--- src/rtl/mem_arbiter.sv ---
// ----------------------------------------------------------------------------
// mem_arbiter
//   Shares one memory port between the CPU control sequencer and a data-break
//   (DMA) channel. Data break has priority, but once MAX_BREAK consecutive
//   data-break grants have gone by while the CPU was waiting, the CPU gets
//   the next grant. Address, write data and operation are latched at grant.
//   The memory completion pulse (or a timeout abort) is routed back to the
//   owner as a one-cycle valid.
//
// Ports
//   clk, reset              clock; synchronous active-high reset
//   cpu_read/cpu_write      CPU request, held until cpu_valid
//   cpu_addr/cpu_wdata      CPU address / write data
//   cpu_valid               one-cycle CPU completion pulse
//   db_read/db_write        data-break request, held until db_valid
//   db_addr/db_wdata        data-break address / write data
//   db_valid                one-cycle data-break completion pulse
//   rdata                   read data, qualified by cpu_valid/db_valid
//   timeout_err             high with the valid pulse of an aborted access
//   mem_read/mem_write      memory strobes
//   mem_addr/mem_wdata      latched address / write data
//   mem_rdata/mem_ready     memory read data and one-cycle completion
// ----------------------------------------------------------------------------
module mem_arbiter #(
  parameter int AW        = 12,
  parameter int DW        = 12,
  parameter int MAX_BREAK = 4,
  parameter int TIMEOUT   = 15
) (
  input  logic          clk,
  input  logic          reset,
  input  logic          cpu_read,
  input  logic          cpu_write,
  input  logic [AW-1:0] cpu_addr,
  input  logic [DW-1:0] cpu_wdata,
  output logic          cpu_valid,
  input  logic          db_read,
  input  logic          db_write,
  input  logic [AW-1:0] db_addr,
  input  logic [DW-1:0] db_wdata,
  output logic          db_valid,
  output logic [DW-1:0] rdata,
  output logic          timeout_err,
  output logic          mem_read,
  output logic          mem_write,
  output logic [AW-1:0] mem_addr,
  output logic [DW-1:0] mem_wdata,
  input  logic [DW-1:0] mem_rdata,
  input  logic          mem_ready
);

  localparam int BW = $clog2(MAX_BREAK + 1);
  localparam int TW = (TIMEOUT > 1) ? $clog2(TIMEOUT) : 1;
  localparam logic [BW-1:0] BRK_MAX  = BW'(MAX_BREAK);
  localparam logic [TW-1:0] TMR_LAST = TW'((TIMEOUT > 0) ? TIMEOUT - 1 : 0);

  typedef enum logic [1:0] {IDLE, CPU_ACC, DB_ACC, DONE} state_t;

  state_t        r_state, w_state_nxt;
  logic [BW-1:0] r_brk_cnt, w_brk_nxt;
  logic [TW-1:0] r_tmr, w_tmr_nxt;
  logic          r_op_write;
  logic [AW-1:0] r_addr;
  logic [DW-1:0] r_wdata;

  logic w_cpu_req, w_db_req;
  logic w_grant_cpu, w_grant_db;
  logic w_finish, w_timeout, w_access;

  assign w_cpu_req = cpu_read | cpu_write;
  assign w_db_req  = db_read  | db_write;

  always_comb begin
    // NOTE: every signal written here gets a default first, so no path can
    // leave one unassigned and infer a latch.
    w_state_nxt = r_state;
    w_brk_nxt   = r_brk_cnt;
    w_tmr_nxt   = r_tmr;
    w_grant_cpu = 1'b0;
    w_grant_db  = 1'b0;
    w_finish    = 1'b0;
    w_timeout   = 1'b0;
    unique case (r_state)
      IDLE: begin
        w_tmr_nxt = '0;
        // Data break wins unless it has already had its run of grants
        // while the CPU sat waiting.
        if (w_db_req && (r_brk_cnt < BRK_MAX || !w_cpu_req)) begin
          w_grant_db  = 1'b1;
          w_state_nxt = DB_ACC;
          w_brk_nxt   = w_cpu_req ? r_brk_cnt + BW'(1) : '0;
        end else if (w_cpu_req) begin
          w_grant_cpu = 1'b1;
          w_state_nxt = CPU_ACC;
          w_brk_nxt   = '0;
        end else begin
          w_brk_nxt   = '0;
        end
      end
      CPU_ACC, DB_ACC: begin
        w_tmr_nxt = r_tmr + TW'(1);
        if (mem_ready) begin
          w_finish = 1'b1;
        end else if (TIMEOUT != 0 && r_tmr == TMR_LAST) begin
          w_finish  = 1'b1;
          w_timeout = 1'b1;
        end
        if (w_finish) w_state_nxt = DONE;
      end
      DONE: begin
        w_tmr_nxt   = '0;
        w_state_nxt = IDLE;
      end
      default: w_state_nxt = IDLE;
    endcase
  end

  // Strobes decode the registered state, so a reset mid-access drops them
  // on the following cycle; the completion outputs are masked by reset so an
  // access cut short never reports.
  assign w_access    = (r_state == CPU_ACC) || (r_state == DB_ACC);
  assign mem_read    = w_access & ~r_op_write;
  assign mem_write   = w_access &  r_op_write;
  assign mem_addr    = r_addr;
  assign mem_wdata   = r_wdata;
  assign cpu_valid   = w_finish & (r_state == CPU_ACC) & ~reset;
  assign db_valid    = w_finish & (r_state == DB_ACC)  & ~reset;
  assign timeout_err = w_timeout & ~reset;
  assign rdata       = (w_finish & mem_ready & ~r_op_write & ~reset) ? mem_rdata : '0;

  // NOTE: state registers use non-blocking assignments so every register
  // samples pre-edge values regardless of statement order.
  always_ff @(posedge clk) begin
    // NOTE: the latched address/data are reset too, since mem_addr and
    // mem_wdata are visible outputs that must read 0 out of reset.
    if (reset) begin
      r_state    <= IDLE;
      r_brk_cnt  <= '0;
      r_tmr      <= '0;
      r_op_write <= 1'b0;
      r_addr     <= '0;
      r_wdata    <= '0;
    end else begin
      r_state   <= w_state_nxt;
      r_brk_cnt <= w_brk_nxt;
      r_tmr     <= w_tmr_nxt;
      if (w_grant_cpu) begin
        r_op_write <= cpu_write;
        r_addr     <= cpu_addr;
        r_wdata    <= cpu_wdata;
      end else if (w_grant_db) begin
        r_op_write <= db_write;
        r_addr     <= db_addr;
        r_wdata    <= db_wdata;
      end
    end
  end

endmodule

--- config.mk ---
export PLATFORM = ihp-sg13g2
export DESIGN_NAME = mem_arbiter
export DESIGN_NICKNAME = d
export VERILOG_FILES = /design/src/rtl/mem_arbiter.sv
export SDC_FILE = /design/constraint.sdc
export NUM_CORES = 1
export LEC_CHECK = 0
export ABC_AREA = 1
export BUFFER_PORTS_ARGS = -buffer_cell sg13g2_buf_4
export CAP_MARGIN = 10
export CORE_ASPECT_RATIO = 0.5
export CORE_MARGIN = 20
export CORE_UTILIZATION = 45
export DETAILED_ROUTE_END_ITERATION = 8
export HOLD_SLACK_MARGIN = 0.12
export PLACE_DENSITY = 0.86
export SYNTH_ARGS = -nofsm -noshare
export SYNTH_HDL_FRONTEND = slang
export SYNTH_SLANG_ARGS = --single-unit
export TNS_END_PERCENT = 30
--- constraint.sdc ---
create_clock -name clk -period 2 [get_ports clk]
set_input_delay 0.1 -clock clk [delete_from_list [all_inputs] [get_ports clk]]
set_output_delay 0.1 -clock clk [all_outputs]
set_load 0.01 [all_outputs]
After elaboration in Yosys (flattened, before gate mapping). Cells that the tools add are included.

Bits in registers: 34. Output and inout port bits: 41. Word-level logic and storage cells: 63.

Muxes and demuxes: 25. Magnitude comparators: 1. Bitwise logic cells: 14. Eq/ne operators: 6. $add $sub $neg: 2. Reduce and logical (&&, ||, !) cells: 9.

Operator list (number): 12-bit two-way mux (5); 1-bit two-way mux (13); 1-bit AND (10); 4-bit case mux with 2 select lines (1); 2-bit two-way mux (3); 3-bit two-way mux (2); 2-bit case mux with 3 select lines (1); 4-bit by 1-bit adder with 4-bit output (second input constant) (1); 2-bit == test (second input constant) (2); 4-bit == test (second input constant) (1); 2-bit OR reduction (2); 3-bit by 1-bit adder with 3-bit output (second input constant) (1); 3-bit < comparator (second input constant) (1); 3-bit inequality test (second input constant) (1); 2-bit by 1-bit == test with 1-bit output (second input constant) (1); 2-bit zero test (1); 1-bit logical OR (2); 2-bit inequality test (second input constant) (1); 1-bit inverter (2); 1-bit bitwise OR (2); 2-bit AND reduction (1); 2-bit nonzero test (1); 1-bit logical AND (1); 1-bit zero test (1).

Depth between registers and ports, before layout. Gate-level depths: netlist (run 1).

Depth in word-level cells: 9. Mapped depth: 10. Gate-level depth less buffers: 8.

Worst setup path after synthesis (run 1). No wires, ideal clock.

Path type: register to register. Start point: register r_brk_cnt[2]. End point: register r_addr[0], in the netlist mem_addr[0]. Buffers on the path: 2. Stages on the path, launching flop included: 8. Clock period less this slack: 946 ps. Arrival time: 820 ps. Setup slack: 1054 ps. Cell sequence: dfrbpq_1 > nor2b_2 > nor2_2 > o21ai_1 > buf_4 > buf_4 > nand2_1 > a21oi_1.

Word-level cells in the longest chain between the ends: 6.

Ends and longest elaborated chain: from (decl) (RTL line 60) `logic [BW-1:0] r_brk_cnt, w_brk_nxt;`; from (signal assigned) (RTL line 145) `r_brk_cnt <= w_brk_nxt;`; 3-bit < comparator * (RTL line 88) `if (w_db_req && (r_brk_cnt < BRK_MAX || !w_cpu_req)) begin`; 1-bit logical OR * (RTL line 88); 1-bit logical AND * (RTL line 88); 1-bit two-way mux (RTL line 88); 1-bit two-way mux (RTL line 83) `unique case (r_state)`; 12-bit two-way mux or 2-bit nonzero test (tied branches); to (signal assigned) (RTL line 149) `r_addr <= cpu_addr;`; to (signal assigned) (RTL line 153) `r_addr <= db_addr;`; to (decl) (RTL line 63) `logic [AW-1:0] r_addr;`.

Every way passes the cells marked *; elsewhere a longest branch is shown, timed or not. A chain may end at the register's enable or synchronous reset.

Final worst setup path (run 1).
Start point: register r_state[1]. End point: register r_wdata[7], in the netlist mem_wdata[7].

Word-level cells in the longest chain between the ends: 3.

Ends and longest elaborated chain: from (decl) (RTL line 59) `state_t r_state, w_state_nxt;`; from (signal assigned) (RTL line 144) `r_state <= w_state_nxt;`; 2-bit zero test * (RTL line 83); 1-bit two-way mux (RTL line 83); 12-bit two-way mux or 2-bit nonzero test (tied branches); to (signal assigned) (RTL line 150) `r_wdata <= cpu_wdata;`; to (signal assigned) (RTL line 154) `r_wdata <= db_wdata;`; to (decl) (RTL line 64) `logic [DW-1:0] r_wdata;`.

Marked as above.

==> results of run 1 <==
## placed cells by master (no fill, tap or decap)
cell	netlist	final
inv_1	37	43
nand2_2	2	2
nand3_1	26	26
nand2_1	84	84
tiehi	1	34
nor2_2	3	3
dfrbpq_1	34	34
buf_1	12	30
nor4_1	2	2
nor2b_1	13	13
nand2b_1	1	1
nor3_1	5	5
nor2b_2	1	1
nand4_1	26	26
buf_4	3	116
inv_2	2	2
dlygate4sd3_1	0	2
a21oi_1	32	32
nor2_1	12	12
o21ai_1	6	6
buf_2	2	1
## where the power goes
group	internal [W]	switching (W)	total (W)
clock network	0.000174	0.000174	0.000348
logic	0.000476	0.000584	0.00106
registers	0.00118	0.0000755	0.00125
total	0.00183	0.000834	0.00266
## critical path: stages (launching register included)
cell      delay [ns]
dfrbpq_1        0.21
nor2_1          0.22
buf_1           0.19
buf_1           0.18
buf_1           0.15
buf_1           0.18
nand3_1         0.12
nand2_1         0.06
nand2_1         0.05
a21oi_1         0.06
## metal layers
layer	track usage	up-vias	wire, µm
Metal4	0.00259	5	473
Metal5	0	-	26
Metal2	0.228	1099	5870
Metal3	0.111	76	4160
Metal1	-	1323	-
## path summary, 6_finish.rpt
kind / depth (start not counted) / endpoint / slack [ns] / start
min: 5 / mem_addr[9] / 0.14 / db_addr[9]
max: 9 / mem_wdata[7] / 0.47 / r_state[1]
min reg2reg: 1 / r_tmr[0] / 0.29 / r_tmr[0]
max reg2reg: 9 / mem_wdata[7] / 0.47 / r_state[1]
## registers in the layout, indices dropped and copies added (netlist names)
register,flops
mem_addr,12
mem_wdata,12
r_brk_cnt,3
r_op_write,1
r_state,2
r_tmr,4
## layout make-up
cell class              count  area [µm²]
tie cells                  34         247
multi-input cells         213        1820
fillers                   372        2090
clock inverters             6        32.7
clock buffers               9         131
inverters                  39         216
repair buffers            140        1810
flip-flops and latches     34        1670
## cell families (layout without fill, tap and decap cells)
group	count (synthesis)	after routing	synth area share
buffers and inverters	61	194	0.121
flip-flops	34	34	0.419
other	1	34	0.00182
AO/OA/AOI/OAI	38	38	0.0867
AND/OR/NAND/NOR	175	175	0.371
## metrics by stage
| step | utilization | std cells |
|---|---|---|
| 2_1_floorplan | - | 342 |
| 3_3_place_gp | 0.715 | 458 |
| 3_5_place_dp | 0.715 | 458 |
| 4_1_cts | 0.740 | 475 |
| 5_1_grt | 0.740 | 475 |
| 6_report | 0.740 | 475 |
## timing repair
| action | in CTS | in global routing |
|---|---|---|
| hold endpoints to repair | 3 | 0 |
| hold buffers | 2 | 0 |
| gates resized for setup | 0 | 0 |
==> qor.yml, run 1 <==
ys_seq_area_frac: 0.419
fin_hold_ws_ns: 0.144
rows: 16
hold_viol: 0
area_growth_pct: 49.0
first_pass_iters: 4
grt_setup_unrepaired: "false"
start_kind: "register"
grtUsageTotal: 0.0807
stdcell_area_mm2: 0.00593
ys_top_cells_by_area: "dfrbpq_1, nand2_1, a21oi_1"
fp.coreArea_mm2: 0.00801
synth_top_flop_cell: "dfrbpq_1"
end_kind: "register"
ys_warn_count: 1
vias: 2503
setup.worst_path.class: "register to register"
ir_worst_vdd_v: 0.0117
final_nets: 538
post-route-drc-count: 0
synthCells: 309
yosysMostFrequentCell: "nand2_1"
grt_max_degree: 9
cap_violations: 0
start_util: 0.496
clock-sinks: 34
drt_iter0_drc: 112
globalplace.congestion: 0.629
drv_fanout: 0
fin_crit_ns: 1.53
leakage_nw: 176
outcome: "completed"
p_per_area_mw_per_mm2: 449
synth_top_cell_area_share: 0.419
placed_area_mm2: 0.00573
fmaxAchievable_mhz: 653
slew_headroom: 0.846
grt_pass1_wl_um: 16700
arrival_ns: 1.63
drive_above_1_share: 0.263
pre_cts_ws_ns: 0.521
pin_count: 108
setup_viol: 0
tns_ns: 0
post_synth.cell_area_avg_um2: 12.9
crit_fanout: 8
ant_nets: 0
n_tap_cell: 0
wl_per_cell_um: 22.2
post-cts-setup-buffers: 0
die_x_um: 173
vias_per_cell: 5.27
synth_area_leader_cell: "dfrbpq_1"
synthTopCellsByCount: "nand2_1, inv_1, dfrbpq_1"
power.total_w: 0.00266
fin_ws_ns: 0.468
path_clk_slew_ns: 0.04
finalMaxSlewViolations: 0
syn_area_mm2: 0.00398
cts_made_buffers: 9
htree_levels: 3
clock_latency_ns: 0.22
tritoncts: "done"
wl_um: 10500
min_path_type: "input port to register"
synth_seq_cells: 34
required_ns: 2.10
antenna_found_initial: 0
finClkSkew_ns: 0.00497
io_buffers: 107
tightest_slew_ns: 0.385
grt_pass1_vias: 2553
diodes: 0
dieArea_mm2: 0.0184
overflow: 0
clk_path_buf_depth: 2
ys_types: 21
die_y_um: 106
min_period_over_period: 0.766
cts-root-buf: "buf_4"
hpwlAfterDp_um: 9070
Power figures use the tool's default switching activity.
==> inputs of run 2 (changes only) <==
--- a/config.mk
+++ b/config.mk
@@ -13,7 +13,7 @@
 export CORE_UTILIZATION = 45
 export DETAILED_ROUTE_END_ITERATION = 8
 export HOLD_SLACK_MARGIN = 0.12
-export PLACE_DENSITY = 0.86
+export PLACE_DENSITY = 0.89
 export SYNTH_ARGS = -nofsm -noshare
 export SYNTH_HDL_FRONTEND = slang
 export SYNTH_SLANG_ARGS = --single-unit
==> constraint.sdc (replaced) <==
create_clock -name clk -period 1.3 [get_ports clk]
set_input_delay 0.065 -clock clk [delete_from_list [all_inputs] [get_ports clk]]
set_output_delay 0.065 -clock clk [all_outputs]
set_load 0.01 [all_outputs]
==> run 2 against run 1 <==
Effect of this change: clock power rose by 59%; largest cell class is now non-clock buffers; final cell count increased by 6.1%; power is 63% higher; sequential share of layout area shrank 1.8 points; highest routed layer unchanged; critical path type unchanged.
==> qor.yml, run 2 (synthesized netlist as in run 1, its figures left out) <==
vias_per_cell: 5.88  # was 5.27
setup.worst_path.class: "register to register"  # unchanged
vias: 2963  # was 2503
pre_cts_ws_ns: 0.0901  # was 0.521 ns
hpwlAfterDp_um: 9200  # was 9070 µm
finalMaxSlewViolations: 0  # unchanged
start_kind: "register"  # unchanged
io_buffers: 107  # unchanged
htree_levels: 3  # unchanged
outcome: "completed"  # unchanged
drive_above_1_share: 0.264  # was 0.263
fin_crit_ns: 1.24  # was 1.53 ns
clk_path_buf_depth: 2  # unchanged
holdCritStartpoint: "db_wdata[1]"  # was db_addr[9]
reg2reg_setup_slack_ns: 0.06  # was 0.47 ns
routed-wl-metal3_um: 4900  # was 4160 µm
tritoncts: "done"  # unchanged
tightest_slew_ns: 0.210  # was 0.385 ns
diodes: 0  # unchanged
required_ns: 1.41  # was 2.10 ns
fin_ws_ns: 0.0649  # was 0.468 ns
start_util: 0.496  # unchanged
final_core_util: 0.792  # was 0.740
r2r-start: "r_brk_cnt[2]"  # was r_state[1]
finalNonFillerCells: 504  # was 475
antenna_found_initial: 0  # unchanged
min_path_type: "input port to register"  # unchanged
drv_fanout: 0  # unchanged
area_growth_pct: 59.6  # was 49.0%
grtUsageTotal: 0.0929  # was 0.0807
regToRegEndpoint: "mem_addr[10]"  # was mem_wdata[7]
die_x_um: 173  # unchanged
final_common_cell: "buf_4"  # unchanged
cp_cell_sequence: "nand2_1 -> nand2_2 -> buf_1 -> buf_1 -> nand4_1 -> nand2_1 -> a21oi_1"  # was nor2_1 -> buf_1 -> buf_1 -> buf_1 -> buf_1 -> nand3_1 -> nand2_1 -> nand2_1 -> a21oi_1
r2r_cells: 7  # was 9
drt-metal2-wl_um: 6940  # was 5870 µm
clock-sinks: 34  # unchanged
min_period_over_period: 0.950  # was 0.766
power.total_w: 0.00433  # was 0.00266 W
slowest_stage: "buf_1"  # was nor2_1
die_y_um: 106  # unchanged
grt_max_degree: 9  # unchanged
fp.coreArea_mm2: 0.00801  # unchanged
cp_top_family: "simple AND/OR/NAND/NOR gates"  # was buffers and inverters
crit_fanout: 8  # unchanged
cts_made_buffers: 9  # unchanged
grt_pass1_wl_um: 19000  # was 16700 µm
holdPathStages: 5  # unchanged
path_buf_inv: 2  # was 4
arrival_ns: 1.34  # was 1.63 ns
wl_metal4_um: 1610  # was 473 µm
leakage_nw: 168  # was 176 nW
cp_num_cells: 7  # was 9
slew_headroom: 0.916  # was 0.846
dp.cells: 462  # was 458
drt_iter0_drc: 276  # was 112
wl_um: 13500  # was 10500 µm
finClkSkew_ns: 0.00872  # was 0.00497 ns
final_nets: 567  # was 538
grt_pass1_vias: 2656  # was 2553
hold_viol: 0  # unchanged
timing.critical_path.slowest_cell_delay_ns: 0.22  # about the same
globalplace.congestion: 0.627  # was 0.629
cap_violations: 0  # unchanged
overflow: 0  # unchanged
fmaxAchievable_mhz: 810  # was 653 MHz
ir_worst_vdd_v: 0.0123  # was 0.0117 V
pin_count: 108  # unchanged
setup_viol: 0  # unchanged
n_tap_cell: 0  # unchanged
path_clk_slew_ns: 0.05  # was 0.04 ns
layout_common_cells: "buf_4, nand2_1, inv_1"  # unchanged
dieArea_mm2: 0.0184  # unchanged
first_pass_iters: 5  # was 4
wl_per_cell_um: 26.7  # was 22.2 µm
ant_nets: 0  # unchanged
p_per_area_mw_per_mm2: 682  # was 449 mW/mm²
cts-root-buf: "buf_4"  # unchanged
clock_latency_ns: 0.23  # was 0.22 ns
post-route-drc-count: 0  # unchanged
min_to: "mem_wdata[1]"  # was mem_addr[9]
end_kind: "register"  # unchanged
fin_hold_ws_ns: 0.138  # was 0.144 ns
rows: 16  # unchanged
==> run 2: worst reg2reg max path: stages, from the launching register on <==
cell and delay [ns]:
dfrbpq_1 0.20, nand2_1 0.07, nand2_2 0.06, buf_1 0.17, buf_1 0.22, nand4_1 0.18
nand2_1 0.11, a21oi_1 0.09
==> run 2: layer usage <==
metal | vias to the layer above | global-route usage | part of all wire
Metal1 | 1380 | - | -
Metal5 | - | 0 | 0.0021
Metal2 | 1336 | 0.274 | 0.51
Metal4 | 8 | 0.00804 | 0.12
Metal3 | 239 | 0.116 | 0.36
==> run 2: area by class of cell <==
type,instances,area [µm²]
clock inverter,6,32.7
clock buffer,9,131
sequential,34,1670
fill,304,1660
multi-input combinational,213,1830
timing repair buffer,169,2230
tie,34,247
inverter,39,216
==> run 2: per-stage QoR <==
| stage | area, µm² | TNS, ns |
|---|---|---|
| 3_5_place_dp | 5760 | 0 |
| 6_report | 6350 | 0 |
| 2_1_floorplan | 4220 | 0 |
| 4_1_cts | 6290 | 0 |
| 5_1_grt | 6350 | -0.0331 |
| 3_3_place_gp | 5760 | 0 |
==> run 2: worst max path at each step <==
stage            startpoint            to
2_1_floorplan  r_brk_cnt[2]   mem_addr[0]
3_5_place_dp     r_state[1]  mem_addr[11]
3_3_place_gp     r_state[1]  mem_addr[10]
6_report       r_brk_cnt[2]  mem_addr[10]
4_1_cts          r_state[1]      rdata[2]
5_1_grt          r_state[1]   mem_addr[4]
==> run 2: repair_timing <==
action / CTS / global route
endpoints found under the hold margin: 26 / 1
pin swaps: 1 / 2
hold buffers: 22 / 1
setup endpoints to repair: 8 / 27
gates resized for setup: 1 / 4
setup buffers: 1 / 3
==> run 2: where the power goes <==
part           switching (W)  total (W)  internal [W]
combinational        0.00104    0.00184      0.000800
clock               0.000287   0.000554      0.000268
sequential          0.000120    0.00194       0.00182
total                0.00144    0.00433       0.00288
==> inputs of run 3 (changes only) <==
==> config.mk (replaced) <==
export PLATFORM = ihp-sg13g2
export DESIGN_NAME = mem_arbiter
export DESIGN_NICKNAME = d
export VERILOG_FILES = /design/src/rtl/mem_arbiter.sv
export SDC_FILE = /design/constraint.sdc
export NUM_CORES = 1
export LEC_CHECK = 0
export ABC_AREA = 0
export BUFFER_PORTS_ARGS = -buffer_cell sg13g2_buf_4
export CAP_MARGIN = 10
export CORE_ASPECT_RATIO = 0.5
export CORE_MARGIN = 20
export CORE_UTILIZATION = 43
export DETAILED_ROUTE_END_ITERATION = 8
export HOLD_SLACK_MARGIN = 0.08
export PLACE_DENSITY = 0.88
export SYNTH_ARGS = -nofsm -noshare
export SYNTH_HDL_FRONTEND = slang
export SYNTH_SLANG_ARGS = --single-unit
export TNS_END_PERCENT = 30
==> run 3 against run 2 <==
Effect of this change: sequential power is 15% lower; largest power group unchanged; worst hold slack lost 0.052 ns; synthesized area decreased by 10%; critical path depth fell by 1; count of clock-buffer cells in the layout stayed put; synthesized cell count fell by 22%; final cell count fell by 13%; power shrank 33%; largest cell class unchanged; clock power decreased by 2%; first-iteration DRC count decreased by 6.5%; non-clock buffer count down 4; highest routed layer unchanged.
==> qor.yml, run 3 <==
clock_latency_ns: 0.23  # about the same
final_nets: 504  # was 567
finClkSkew_ns: 0.00832  # was 0.00872 ns
min_period_over_period: 0.949  # was 0.950
hold_viol: 0  # unchanged
final_common_cell: "buf_4"  # unchanged
overflow: 0  # unchanged
synth_seq_cells: 34  # unchanged
setup_viol: 0  # unchanged
grt_max_degree: 9  # unchanged
layout_common_cells: "buf_4, inv_1, dlygate4sd3_1"  # was buf_4, nand2_1, inv_1
clock_power_share: 0.188  # was 0.128
yosysMostFrequentCell: "inv_1"  # was nand2_1
post-route-drc-count: 0  # unchanged
p_per_area_mw_per_mm2: 470  # was 682 mW/mm²
htree_levels: 3  # unchanged
drv_fanout: 0  # unchanged
area_growth_pct: 72.5  # was 59.6%
end_kind: "output port"  # was register
path_clk_slew_ns: 0.04  # was 0.05 ns
swShare: 0.224  # was 0.334
p_switching_w: 0.000648  # was 0.00144 W
antenna_found_initial: 0  # unchanged
cp_top_family: "simple AND/OR/NAND/NOR gates"  # unchanged
die_x_um: 169  # was 173 µm
ys_warn_count: 1  # unchanged
wl_per_cell_um: 27.7  # was 26.7 µm
cap_violations: 0  # unchanged
slew_headroom: 0.787  # was 0.916
grt_pass1_vias: 2418  # was 2656
tritoncts: "done"  # unchanged
placed_area_mm2: 0.00531  # was 0.00576 mm²
cts_made_buffers: 9  # unchanged
syn_area_mm2: 0.00356  # was 0.00398 mm²
vias_per_cell: 5.63  # was 5.88
crit_fanout: 8  # unchanged
synthCells: 241  # was 309
globalplace.congestion: 0.577  # was 0.627
drt_iter0_drc: 258  # was 276
finalMaxSlewViolations: 0  # unchanged
grtUsageTotal: 0.0936  # was 0.0929
slowest_stage: "dfrbpq_2"  # was buf_1
p_seq_frac: 0.568  # was 0.447
diodes: 0  # unchanged
first_pass_iters: 4  # was 5
cts-root-buf: "buf_4"  # unchanged
pin_count: 108  # unchanged
ys_seq_area_frac: 0.468  # was 0.419
fmaxAchievable_mhz: 810  # about the same
hpwlAfterDp_um: 8130  # was 9200 µm
io_buffers: 107  # unchanged
arrival_ns: 1.17  # was 1.34 ns
comb_power_share: 0.244  # was 0.425
n_tap_cell: 0  # unchanged
p_int_w: 0.00224  # was 0.00288 W
grt_setup_unrepaired: "true"
synth_area_leader_cell: "dfrbpq_1"  # unchanged
drive_above_1_share: 0.295  # was 0.264
clk_path_buf_depth: 2  # unchanged
post_synth.cell_area_avg_um2: 14.8  # was 12.9 µm²
grt_pass1_wl_um: 18100  # was 19000 µm
cpMostUsedCell: "buf_4"
cp_cell_sequence: "xor2_1 -> nand2_2 -> nor3_2 -> buf_4 -> and2_1 -> buf_4"  # was nand2_1 -> nand2_2 -> buf_1 -> buf_1 -> nand4_1 -> nand2_1 -> a21oi_1
clock-sinks: 34  # unchanged
outcome: "completed"  # unchanged
fin_crit_ns: 1.23  # was 1.24 ns
die_y_um: 104  # was 106 µm
leakage_nw: 170  # was 168 nW
timing.critical_path.slowest_cell_delay_ns: 0.22  # about the same
fin_hold_ws_ns: 0.0851  # was 0.138 ns
start_kind: "register"  # unchanged
fp.coreArea_mm2: 0.00775  # was 0.00801 mm²
path_buf_inv: 2  # unchanged
wl_um: 12200  # was 13500 µm
ir_worst_vdd_v: 0.00749  # was 0.0123 V
ant_nets: 0  # unchanged
stdcell_area_mm2: 0.00614  # was 0.00635 mm²
synthTopCellsByCount: "inv_1, dfrbpq_1, a221oi_1"  # was nand2_1, inv_1, dfrbpq_1
ys_top_cells_by_area: "dfrbpq_1, inv_1, a221oi_1"  # was dfrbpq_1, nand2_1, a21oi_1
start_util: 0.459  # was 0.496
synth_top_flop_cell: "dfrbpq_1"  # unchanged
min_path_type: "input port to register"  # unchanged
vias: 2484  # was 2963
rows: 16  # unchanged
synth_top_cell_area_share: 0.468  # was 0.419
required_ns: 1.24  # was 1.41 ns
dieArea_mm2: 0.0176  # was 0.0184 mm²
tightest_slew_ns: 0.535  # was 0.210 ns
ys_types: 25  # was 21
setup.worst_path.class: "register to output port"  # was register to register
## run 3: kinds of logic (layout without fill, tap and decap cells)
logic type	Yosys count	in the layout	synth area share
xor+xnor	4	4	0.0163
buf+inv	92	259	0.167
simple gates	46	46	0.118
compound gates	64	64	0.228
flops	34	34	0.468
other cells	1	34	0.00204
## run 3: path summary, 6_finish.rpt
path,startpoint,endpoint,slack (ns),cells after the start
setup / recovery,r_state[1],rdata[4],0.07,6
hold / removal,cpu_addr[0],mem_addr[0],0.09,4
setup reg to reg,r_state[1],mem_wdata[7],0.11,7
hold reg to reg,mem_addr[11],mem_addr[11],0.31,2
## run 3: power groups by stage
stage / logic, W / clock network [W] / registers, W
5_1_grt: 0.000756 / 0.000590 / 0.00165
2_1_floorplan: 0.000246 / 0 / 0.00165
3_5_place_dp: 0.000589 / 0 / 0.00165
6_report: 0.000704 / 0.000544 / 0.00164
3_3_place_gp: 0.000569 / 0 / 0.00164
4_1_cts: 0.000669 / 0.000534 / 0.00163
## run 3: final cells by class
class,instances,area (µm²)
clock buffers,9,131
clock inverters,6,32.7
fillers,265,1610
inverters,79,430
multi-input cells,114,1290
flip-flops and latches,34,1670
tie cells,34,247
repair buffers,165,2340
## run 3: per-stage QoR
stage / setup slack [ns] / cells / setup TNS [ns] / utilization / total power, W
floorplan: 0.364 / 274 / 0 / - / 0.00190
global placement: 0.170 / 384 / 0 / 0.685 / 0.00221
detailed placement: 0.0817 / 384 / 0 / 0.685 / 0.00223
CTS: 0.0113 / 439 / 0 / 0.788 / 0.00283
global route: -0.0150 / 441 / -0.0849 / 0.792 / 0.00299
finish: 0.0660 / 441 / 0 / 0.792 / 0.00289
## run 3: timing repair
action / CTS / global route
setup endpoints to repair: 8 / 28
hold endpoints to repair: 24 / 0
setup buffers: 2 / 2
pin swaps: 2 / 4
hold buffers: 38 / 0
gates resized for setup: 1 / 6
## run 3: tightest hold or removal path, stage by stage
cell and delay [ns]:
buf_4 0.06, inv_1 0.03, a21o_1 0.09, a221oi_1 0.04
## run 3: metal layers
metal | wire, µm | track usage | vias to the layer above
Metal4 | 1010 | 0.0114 | 3
Metal1 | - | - | 1165
Metal3 | 4220 | 0.112 | 172
Metal5 | 12 | 0 | -
Metal2 | 6970 | 0.275 | 1144
